`config.mk`:
```
export PLATFORM = asap7
export DESIGN_NAME = bcd_seq_adder
export DESIGN_NICKNAME = d
export VERILOG_FILES = /design/src/rtl/bcd_seq_adder.sv
export SDC_FILE = /design/constraint.sdc
export NUM_CORES = 1
export LEC_CHECK = 0
export BUFFER_PORTS_ARGS = -buffer_cell BUFx2_ASAP7_75t_R
export CELL_PAD_IN_SITES_DETAIL_PLACEMENT = 1
export CELL_PAD_IN_SITES_GLOBAL_PLACEMENT = 2
export CORE_ASPECT_RATIO = 0.5
export CORE_UTILIZATION = 39
export CORNER = WC
export CTS_BUF_LIST = BUFx16f_ASAP7_75t_R
export DETAILED_ROUTE_END_ITERATION = 7
export PLACE_DENSITY_LB_ADDON = 0.1
export SYNTH_ARGS = -nofsm -noshare
export SYNTH_HDL_FRONTEND = slang
export SYNTH_SLANG_ARGS = --single-unit
```
`constraint.sdc`:
```
# times in ps, capacitances in fF
create_clock -name clk -period 1780 [get_ports clk]
set_input_delay 267 -clock clk [delete_from_list [all_inputs] [get_ports clk]]
set_output_delay 267 -clock clk [all_outputs]
set_load 2 [all_outputs]
```
`src/rtl/bcd_seq_adder.sv`:
```
// bcd_seq_adder
//   Sequential packed-BCD adder/subtractor. It processes one decimal digit
//   per clock, least-significant digit first. Subtraction uses the ten's
//   complement of B. The registered result drives active-low
//   seven-segment codes.
//
// Ports
//   clk     : clock, all state updates on the rising edge
//   resetn  : asynchronous active-low reset
//   start   : request an operation (sampled only while idle)
//   sub     : 0 = a + b + cin, 1 = a - b
//   cin     : carry-in for add mode (ignored when subtracting)
//   a, b    : packed BCD operands, digit 0 in bits [3:0]
//   sum     : registered packed BCD result
//   cout    : registered final decimal carry (subtract: 1 = no borrow)
//   busy    : high while digits are being processed
//   done    : one-cycle completion pulse
//   err     : last accepted operand pair contained a non-BCD digit
//   hex     : active-low seven-segment codes of sum, digit i on [7i+6:7i]
module bcd_seq_adder #(
  parameter int DIGITS = 4
) (
  input  logic                  clk,
  input  logic                  resetn,
  input  logic                  start,
  input  logic                  sub,
  input  logic                  cin,
  input  logic [4*DIGITS-1:0]   a,
  input  logic [4*DIGITS-1:0]   b,
  output logic [4*DIGITS-1:0]   sum,
  output logic                  cout,
  output logic                  busy,
  output logic                  done,
  output logic                  err,
  output logic [7*DIGITS-1:0]   hex
);

  localparam int W  = 4 * DIGITS;
  localparam int IW = (DIGITS > 1) ? $clog2(DIGITS) : 1;
  localparam logic [IW-1:0] LAST = IW'(DIGITS - 1);

  localparam logic [1:0] IDLE = 2'd0;
  localparam logic [1:0] CALC = 2'd1;
  localparam logic [1:0] DONE = 2'd2;

  logic [1:0]    state;
  logic [IW-1:0] idx;
  logic [W-1:0]  a_reg;
  logic [W-1:0]  b_reg;
  logic          sub_reg;
  logic          carry;

  logic          bad;
  logic [3:0]    a_dig;
  logic [3:0]    b_dig;
  logic [3:0]    b_eff;
  logic [4:0]    t;
  logic [4:0]    t_adj;
  logic [3:0]    digit;
  logic          c_next;

  // Any nibble above 9 in either operand makes the whole request invalid.
  always_comb begin
    bad = 1'b0;
    for (int i = 0; i < DIGITS; i++) begin
      if (a[4*i +: 4] > 4'd9 || b[4*i +: 4] > 4'd9) bad = 1'b1;
    end
  end

  // Single decimal digit step. In subtract mode, B is replaced by its
  // nines' complement, and the initial carry of 1 completes ten's
  // complement.
  always_comb begin
    a_dig  = a_reg[int'(idx)*4 +: 4];
    b_dig  = b_reg[int'(idx)*4 +: 4];
    b_eff  = sub_reg ? (4'd9 - b_dig) : b_dig;
    t      = {1'b0, a_dig} + {1'b0, b_eff} + {4'b0000, carry};
    t_adj  = t + 5'd6;
    if (t > 5'd9) begin
      digit  = t_adj[3:0];
      c_next = 1'b1;
    end else begin
      digit  = t[3:0];
      c_next = 1'b0;
    end
  end

  always_ff @(posedge clk or negedge resetn) begin
    if (!resetn) begin
      state   <= IDLE;
      idx     <= '0;
      a_reg   <= '0;
      b_reg   <= '0;
      sub_reg <= 1'b0;
      carry   <= 1'b0;
      sum     <= '0;
      cout    <= 1'b0;
      err     <= 1'b0;
    end else begin
      case (state)
        IDLE: begin
          if (start) begin
            a_reg   <= a;
            b_reg   <= b;
            sub_reg <= sub;
            carry   <= sub ? 1'b1 : cin;
            idx     <= '0;
            sum     <= '0;
            cout    <= 1'b0;
            err     <= bad;
            state   <= bad ? DONE : CALC;
          end
        end
        CALC: begin
          sum[int'(idx)*4 +: 4] <= digit;
          carry <= c_next;
          if (idx == LAST) begin
            cout  <= c_next;
            state <= DONE;
          end else begin
            idx <= idx + 1'b1;
          end
        end
        DONE: state <= IDLE;
        default: state <= IDLE;
      endcase
    end
  end

  assign busy = (state == CALC);
  assign done = (state == DONE);

  function automatic logic [6:0] seg7(input logic [3:0] d);
    case (d)
      4'd0: seg7 = 7'b1000000;
      4'd1: seg7 = 7'b1111001;
      4'd2: seg7 = 7'b0100100;
      4'd3: seg7 = 7'b0110000;
      4'd4: seg7 = 7'b0011001;
      4'd5: seg7 = 7'b0010010;
      4'd6: seg7 = 7'b0000010;
      4'd7: seg7 = 7'b1111000;
      4'd8: seg7 = 7'b0000000;
      4'd9: seg7 = 7'b0010000;
      default: seg7 = 7'b1111111;
    endcase
  endfunction

  for (genvar g = 0; g < DIGITS; g++) begin : g_hex
    assign hex[7*g +: 7] = seg7(sum[4*g +: 4]);
  end

endmodule

```
Yosys cells after proc, flatten, opt, wreduce, memory -nomap -nowiden
Memory sizes are Yosys's and may differ from the RTL's.
Index checks and enable logic that the tools add are counted.
{"block": "word_totals", "elab_cells": 72, "ramBits": 0, "output_inout_bits": 48, "mem_bits_ro": 448, "memories": 4, "reg_bits": 56, "latch_bits": 0}
{"name": "(name not given)", "depth": 16, "width": 7, "read_ports": 1, "rd_clocked_by_memory_dff": 0, "wr": 0, "line": "134", "text": "case (d)"}
{"name": "(name not given)", "depth": 16, "width": 7, "read_ports": 1, "rd_clocked_by_memory_dff": 0, "wr": 0, "line": "134"}
{"name": "(name not given)", "depth": 16, "width": 7, "read_ports": 1, "rd_clocked_by_memory_dff": 0, "wr": 0, "line": "134"}
{"name": "(name not given)", "depth": 16, "width": 7, "read_ports": 1, "rd_clocked_by_memory_dff": 0, "wr": 0, "line": "134"}
{"block": "op_classes", "multipliers": 0, "n_div": 0, "reduce_logical": 11, "addsub": 6, "n_eq_ne": 6, "shifts": 4, "bitwise_logic": 0, "magnitude_cmp": 9, "muxes": 23}
{"operator": "negator 4 -> 33 bit", "n": 1}
{"operator": "variable shift 4 x 33 -> 16 bit (first input constant)", "n": 1}
{"operator": "variable part select 4 x 33 -> 16 bit", "n": 1}
{"operator": "greater-than comparator 4 bit (second input constant)", "n": 8}
{"operator": "case mux 16 bit (2 select lines)", "n": 1}
{"operator": "variable part select 16 x 5 -> 4 bit", "n": 2}
{"operator": "bitwise mux 16 bit", "n": 1}
{"operator": "two-way mux 16 bit", "n": 1}
{"operator": "two-way mux 2 bit", "n": 5}
{"operator": "two-way mux 1 bit", "n": 9}
{"operator": "two-way mux 4 bit", "n": 2}
{"operator": "case mux 2 bit (2 select lines)", "n": 2}
{"operator": "AND reduction 2 bit", "n": 3}
{"operator": "AND reduction 3 bit", "n": 2}
{"operator": "adder 4 x 4 -> 5 bit", "n": 1}
{"operator": "adder 5 x 1 -> 5 bit", "n": 1}
{"operator": "greater-than comparator 5 x 4 -> 1 bit (second input constant)", "n": 1}
{"operator": "adder 4 x 3 -> 4 bit (second input constant)", "n": 1}
{"operator": "== test 2 bit (second input constant)", "n": 2}
{"operator": "logical OR 1 bit", "n": 4}
{"operator": "!= test 2 bit (second input constant)", "n": 2}
{"operator": "case mux 1 bit (2 select lines)", "n": 2}
{"operator": "subtractor 4 bit (first input constant)", "n": 1}
{"operator": "adder 2 x 1 -> 2 bit (second input constant)", "n": 1}
{"operator": "4 further kinds", "n": 4}

Depth between registers and ports, before layout
Gate-level depths: netlist of run 1.
{"block": "depth", "depth_word": 10, "depth_mapped": 18, "depth_no_buf": 14}

Worst setup path after synthesis of run 1
No wires, ideal clock.
{"block": "synth_timing", "path_kind": "reg-to-reg", "start": "reg idx[0]", "end": "reg sum[13]", "t_arrival_ps": 824.9, "n_path_buf": 4, "setup_ps": 35.4, "path_stages_with_launch": 19, "t_required_ps": 1744.6, "path_slack_ps": 919.7, "cell_sequence": "DFFASRHQNx1 -> BUFx6f -> BUFx12f -> BUFx2 -> NAND2x1 -> OA211x2 -> AO21x1 -> XNOR2x2 -> FAx1 -> NAND2x1 -> MAJx2 -> NAND2x1 -> OA211x2 -> BUFx2 -> FAx1 -> INVx1 -> AO21x1 -> OA21x2 -> AO22x1"}
{"block": "synth_via", "elab_chain_cells": 10, "elab_cells_between_ends": 14}
{"element": "start, declared", "line": "47", "text": "logic [IW-1:0] idx;"}
{"element": "start signal, assigned", "line": "121", "text": "idx <= idx + 1'b1;"}
{"element": "variable part select 16 x 5 -> 4 bit", "line": "75", "text": "b_dig = b_reg[int'(idx)*4 +: 4];"}
{"element": "subtractor 4 bit", "line": "76", "text": "b_eff = sub_reg ? (4'd9 - b_dig) : b_dig;"}
{"element": "two-way mux 4 bit", "line": "76"}
{"element": "adder 4 x 4 -> 5 bit", "line": "77", "text": "t = {1'b0, a_dig} + {1'b0, b_eff} + {4'b0000, carry};"}
{"element": "adder 5 x 1 -> 5 bit", "line": "77"}
{"element": "adder 4 x 3 -> 4 bit / greater-than comparator 5 x 4 -> 1 bit (equally long branches)", "line": "78, 79"}
{"element": "two-way mux 4 bit", "line": "79", "text": "if (t > 5'd9) begin"}
{"element": "variable part select 4 x 33 -> 16 bit", "line": "115", "text": "sum[int'(idx)*4 +: 4] <= digit;"}
{"element": "bitwise mux 16 bit (*)", "line": "115"}
{"element": "case mux 16 bit (2 select lines) (*)", "line": "100", "text": "case (state)"}
{"element": "end signal, assigned by index", "line": "115"}
{"element": "end, declared", "line": "30", "text": "output logic [4*DIGITS-1:0] sum,"}
Mark *: on every way between the ends. The rest lies on a longest branch, timed or not.
A chain may end at the register's enable or synchronous reset.

Final worst setup path of run 1
{"block": "layout_timing", "start": "reg idx[1]", "end": "reg sum[13]"}
The elaborated chain is that of the path after synthesis.

==> flow_metrics.env, run 1 <==
export IMPL_outcome="finished clean"
export IMPL_start_util_pct=40.4
export IMPL_pwr_share_comb_pct=41.6
export IMPL_cts_root_buf="BUFx16f"
export IMPL_worstHoldStart="err$_DFFE_PN0P_"
export IMPL_end_kind="flop"
export IMPL_clockBufferDepth=2
export IMPL_gp_congestion=0.537
export IMPL_wl_um=1190
export IMPL_report_final_slew_viol_count=0
export IMPL_whs_path_depth=1
export IMPL_crit_slowest_cell="DFFASRHQNx1"
export IMPL_yosysTopAreaCell="DFFASRHQNx1"
export IMPL_yosys_warnings=1
export IMPL_diodes=0
export IMPL_hold_end="err$_DFFE_PN0P_"
export IMPL_tns_ps=0
export IMPL_reg2reg_slack_ps=859
export IMPL_syn_area_per_cell_um2=0.130
export IMPL_fmax_mhz=1090
export IMPL_synth_area_leaders="DFFASRHQNx1 (39%), AO21x1 (13%), NOR2x1 (7.1%), OA21x2 (6.6%), AND2x2 (3.7%)"
export IMPL_dp_hpwl_um=937
export IMPL_layout_setup_ws_ps=859
export IMPL_cts_resized=0
export IMPL_clk_insertion_delay_late_ps=60
export IMPL_tightestPinTransition_ps=278
export IMPL_min_period_ps=921
export IMPL_overflow=0
export IMPL_highest_layer="M5"
export IMPL_num_rows=30
export IMPL_yosysTopAreaCellShare_pct=39.0
export IMPL_cts_sinks=56
export IMPL_drt_iter0_markers=119
export IMPL_synth_seq_cells=56
export IMPL_io_pin_count=85
export IMPL_die_h_um=10.4
export IMPL_drtAntennaViolNets=0
export IMPL_synthesis_instances=420
export IMPL_grt_first_pass_wirelength_um=1910
export IMPL_fin_util_pct=48.0
export IMPL_powerDensity_nw_per_um2=1470
export IMPL_viasPerCell=6.73
export IMPL_pwr_share_seq_pct=30.6
export IMPL_worstRegToRegCells=14
export IMPL_internal_power_mw=0.0597
export IMPL_clk_pin_slew_ps=18
export IMPL_stdcell_count=605
export IMPL_synth_seq_area_share_pct=39.0
export IMPL_m2_length_um=553
export IMPL_portBuffers=84
export IMPL_critPathBufInv=2
export IMPL_area_delta_synth_final_pct=18.7
export IMPL_crit_family="compound AO/OA/AOI/OAI gates"
export IMPL_n_fill_cell=956
export IMPL_cp_data_required_time_ps=1808
export IMPL_firstDrtPassIters=3
export IMPL_setup_viol_count_final=0
export IMPL_grt_setup_unrepaired="false"
export IMPL_core_area_um2=135
export IMPL_peakVddDrop_mv=0.537
export IMPL_m4WireLength_um=80
export IMPL_synth_area_um2=54.5
export IMPL_p_sw_share_pct=36.3
export IMPL_vias=4072
export IMPL_p_sw_mw=0.0344
export IMPL_period_share_pct=51.8
export IMPL_fin_nets=584
export IMPL_cts_tree="done"
export IMPL_crit_fanout=16
export IMPL_numCtsBuffers=5
export IMPL_cp_arrival_ps=949
export IMPL_avgRoutedWirePerCell_um=1.97
export IMPL_slew_headroom_pct=13.1
export IMPL_drive_above_1_share_pct=34.1
export IMPL_hold_violations=0
export IMPL_cts_setup_buffers=0
export IMPL_maxCapViolCount=0
export IMPL_grt_pass1_vias=3851
export IMPL_fp_dieArea_um2=194
export IMPL_die_width_um=18.7
export IMPL_finClkSkew_ps=5.53
export IMPL_postCtsHoldBufs=0
export IMPL_grt_usage_pct=7.60
export IMPL_placedCellCount=597
export IMPL_synth_cell_types=35
export IMPL_drc_errors=0
export IMPL_place_ws_ps=854
export IMPL_hold_path_class="flop to flop"
export IMPL_path_class="flop to flop"
export IMPL_rr_endpoint="sum[13]$_DFFE_PN0P_"
export IMPL_synthArstFlopShare_pct=100
export IMPL_ys_flop_type="DFFASRHQNx1"
export IMPL_p_leak_nw=748
export IMPL_clock_power_share_pct=27.8
export IMPL_route_m3_wl_um=516
export IMPL_path_cells="INVx2 -> OA211x2 -> AO21x1 -> XNOR2x2 -> FAx1 -> NAND2x1 -> MAJx2 -> NAND2x1 -> OA211x2 -> FAx1 -> INVx1 -> AO21x1 -> OA21x2 -> AO22x1"
export IMPL_holdWs_ps=86.9
export IMPL_crit_path_max_incr_delay_ps=155
export IMPL_r2r_start="idx[1]$_DFFE_PN0P_"
export IMPL_h_tree_depth=2
export IMPL_grt_max_degree=34
export IMPL_start_kind="flop"
stage by stage:
step	power [mW]	cell area, µm²
finish	0.0948	64.6
global route	0.0986	64.6
CTS	0.0957	64.6
detailed placement	0.0693	62.8
global placement	0.0687	62.8
floorplan	0.0628	56.9
cell usage after synthesis (all sizes together) (2+ instances only):
library cell and count:
INV 44, AO22 9, NAND2 20, AOI21 4, XNOR2 3, OAI21 12
FA 3, OA211 8, OA21 35, XOR2 3, OAI22 4, AND2 24
AND3 12, NOR2 44, AO221 3, BUF 27, OR3 12, AO211 2
AO21 81, OR2 8, DFFASRHQN 56
power groups by stage:
stage                     Combinational (mW)  Sequential, mW  Clock (mW)
after global placement                0.0393          0.0294           0
final                                 0.0395          0.0290      0.0264
after CTS                             0.0399          0.0291      0.0268
after detailed placement              0.0399          0.0294           0
after floorplan                       0.0343          0.0284           0
after global routing                  0.0418          0.0293      0.0276
logic make-up (layout without fill, tap and decap cells):
kind of cell | after synthesis | after routing | share of synthesized area (%)
compound gates | 160 | 160 | 30.2
xor+xnor | 6 | 6 | 1.82
simple gates | 122 | 122 | 19.8
fa+ha+maj | 4 | 4 | 1.37
flops | 56 | 56 | 39.0
other cells | 1 | 56 | 0.0803
buf+inv | 71 | 141 | 7.76
layout make-up:
cell class | instances | area, µm² | area share [%]
Multi-Input combinational cell | 292 | 29.0 | 44.8
Tap cell | 60 | 1.75 | 2.71
Tie cell | 56 | 2.45 | 3.79
Sequential cell | 56 | 21.2 | 32.8
Inverter | 44 | 1.95 | 3.02
Clock inverter | 3 | 0.190 | 0.293
Clock buffer | 5 | 1.60 | 2.48
Timing Repair Buffer | 89 | 6.50 | 10.1
routing by layer:
metal	track usage, %	up-vias
M3	13.4	157
M1	-	1593
M4	2.28	42
M6	0	0
M2	19.5	2280
M7	0	-
M5	2.20	0
worst max-delay path by stage:
stage / end / start / depth (start not counted)
2_1_floorplan: sum[13]$_DFFE_PN0P_ / idx[0]$_DFFE_PN0P_ / 18
3_3_place_gp: sum[13]$_DFFE_PN0P_ / idx[1]$_DFFE_PN0P_ / 14
3_5_place_dp: sum[13]$_DFFE_PN0P_ / idx[1]$_DFFE_PN0P_ / 14
4_1_cts: sum[13]$_DFFE_PN0P_ / idx[1]$_DFFE_PN0P_ / 14
5_1_grt: sum[13]$_DFFE_PN0P_ / idx[1]$_DFFE_PN0P_ / 14
6_report: sum[13]$_DFFE_PN0P_ / idx[1]$_DFFE_PN0P_ / 14
layout by cell type, fill, tap and decap left out, drive strengths merged, types with 2 or more instances in the layout:
cell / synthesis / routed
NOR2: 44 / 44
OR2: 8 / 8
OA21: 35 / 35
AOI21: 4 / 4
OAI22: 4 / 4
OA211: 8 / 8
XNOR2: 3 / 3
AND3: 12 / 12
XOR2: 3 / 3
DFFASRHQN: 56 / 56
TIEHI: 1 / 56
OR3: 12 / 12
NAND2: 20 / 20
AO221: 3 / 3
OAI21: 12 / 12
FA: 3 / 3
AO22: 9 / 9
AO21: 81 / 81
INV: 44 / 47
BUF: 27 / 94
AO211: 2 / 2
AND2: 24 / 24
No activity file was read; power rests on OpenSTA's default activity.
==> inputs of run 2 (changes only) <==
- CORE_UTILIZATION: 39 -> 33
- clock period: 1780 -> 775 ps (I/O delays scaled with it)
==> flow_metrics.env, run 2 (synthesized netlist as in run 1, its figures left out) <==
export IMPL_placedCellCount=609
export IMPL_grt_first_pass_wirelength_um=1990
export IMPL_drtAntennaViolNets=0
export IMPL_p_leak_nw=774
export IMPL_slew_headroom_pct=23.6
export IMPL_layout_setup_ws_ps=37.1
export IMPL_core_area_um2=161
export IMPL_cp_data_required_time_ps=800
export IMPL_grt_usage_pct=6.80
export IMPL_start_util_pct=33.8
export IMPL_finClkSkew_ps=4.39
export IMPL_vias=4140
export IMPL_dp_hpwl_um=956
export IMPL_cp_depth=13
export IMPL_fp_dieArea_um2=224
export IMPL_num_rows=33
export IMPL_gp_congestion=0.537
export IMPL_fin_util_pct=40.9
export IMPL_drt_iter0_markers=108
export IMPL_setup_viol_count_final=0
export IMPL_diodes=0
export IMPL_end_kind="flop"
export IMPL_overflow=0
export IMPL_cts_resized=0
export IMPL_place_ws_ps=13.6
export IMPL_tns_ps=0
export IMPL_stdcell_count=623
export IMPL_wl_um=1240
export IMPL_clockBufferDepth=2
export IMPL_maxCapViolCount=0
export IMPL_io_pin_count=85
export IMPL_outcome="finished clean"
export IMPL_grt_max_degree=33
export IMPL_path_cells="NAND2x1 -> OA211x2 -> AO21x1 -> XNOR2x2 -> FAx1 -> OR2x2 -> AO22x1 -> OA211x2 -> FAx1 -> INVx1 -> AO21x1 -> OA21x2 -> AO22x1"
export IMPL_cts_sinks=56
export IMPL_die_h_um=11.1
export IMPL_firstDrtPassIters=3
export IMPL_fin_nets=596
export IMPL_period_share_pct=95.2
export IMPL_cp_arrival_ps=763
export IMPL_viasPerCell=6.65
export IMPL_reg2reg_slack_ps=37
export IMPL_area_delta_synth_final_pct=21.0
export IMPL_hold_violations=0
export IMPL_report_final_slew_viol_count=0
export IMPL_tightestPinTransition_ps=244
export IMPL_final_cell_mix="BUFx2 (95), AO21x1 (79), DFFASRHQNx1 (56), TIEHIx1 (56), NOR2x1 (44)"
export IMPL_min_period_ps=738
export IMPL_final_common_cell="BUFx2"
export IMPL_hold_path_class="input port to async pin"
export IMPL_critPathBufInv=1
export IMPL_clk_pin_slew_ps=19
export IMPL_clk_insertion_delay_late_ps=58
export IMPL_drc_errors=0
export IMPL_grt_pass1_vias=3951
export IMPL_die_width_um=20.2
export IMPL_cts_tree="done"
export IMPL_fmax_mhz=1360
export IMPL_start_kind="flop"
export IMPL_powerDensity_nw_per_um2=3340
export IMPL_crit_fanout=6
export IMPL_numCtsBuffers=5
export IMPL_h_tree_depth=2
export IMPL_peakVddDrop_mv=1.67
export IMPL_drive_above_1_share_pct=35.4
export IMPL_path_class="flop to flop"
export IMPL_cts_root_buf="BUFx16f"
export IMPL_crit_slowest_cell="DFFASRHQNx1"
export IMPL_avgRoutedWirePerCell_um=1.99
export IMPL_crit_path_max_incr_delay_ps=120
export IMPL_worstRegToRegCells=13
export IMPL_grt_setup_unrepaired="false"
export IMPL_crit_family="compound AO/OA/AOI/OAI gates"
export IMPL_portBuffers=84
## run 2: final cells by class
type	count	area, µm²
Clock buffer	5	1.60
Clock inverter	3	0.175
Sequential cell	56	21.2
Inverter	44	1.95
Multi-Input combinational cell	292	29.0
Fill cell	1091	95.3
Tap cell	66	1.92
Tie cell	56	2.45
Timing Repair Buffer	101	7.63
## run 2: final timing paths
path | startpoint | to
worst max-delay path | idx[0]$_DFFE_PN0P_ | sum[13]$_DFFE_PN0P_
worst min-delay path | resetn | a_reg[9]$_DFFE_PN0P_
worst max register to register | idx[0]$_DFFE_PN0P_ | sum[13]$_DFFE_PN0P_
worst min register to register | err$_DFFE_PN0P_ | err$_DFFE_PN0P_
max in group asynchronous | resetn | sum[10]$_DFFE_PN0P_
min in group clk | err$_DFFE_PN0P_ | err$_DFFE_PN0P_
## run 2: repair_timing
| action | 4_1_cts | 5_1_grt |
|---|---|---|
| hold buffers | 0 | 0 |
| setup endpoints to repair | 0 | 9 |
| setup buffers | 0 | 6 |
## run 2: per-layer routing
metal | wire (µm) | global-route usage, % | part of all wire (%)
M2 | 590 | 17.5 | 48
M3 | 541 | 12.4 | 44
M4 | 73 | 1.86 | 5.9
M5 | 34 | 1.52 | 2.7
M6 | 0 | 0 | 0
M7 | 0 | 0 | 0
## run 2: worst register-to-register path, stage by stage, from the launching register on
cell and delay, ps:
DFFASRHQNx1 120, NAND2x1 21, OA211x2 56, AO21x1 37, XNOR2x2 49, FAx1 43
OR2x2 50, AO22x1 39, OA211x2 57, FAx1 86, INVx1 40, AO21x1 36
OA21x2 37, AO22x1 35
## run 2: per-stage QoR
| step | instance area [µm²] | power, mW | hold slack [ps] |
|---|---|---|---|
| after global placement | 63.6 | 0.159 | 85.9 |
| after CTS | 65.4 | 0.220 | 81.0 |
| after floorplan | 57.1 | 0.144 | 80.7 |
| after global routing | 65.9 | 0.229 | 82.2 |
| final | 65.9 | 0.220 | 77.8 |
| after detailed placement | 63.6 | 0.160 | 85.0 |
## run 2: power by group
part / internal (mW) / total (mW) / switching [mW]
registers: 0.0593 / 0.0665 / 0.00708
logic: 0.0445 / 0.0932 / 0.0480
clock network: 0.0357 / 0.0605 / 0.0248
total: 0.140 / 0.220 / 0.0799
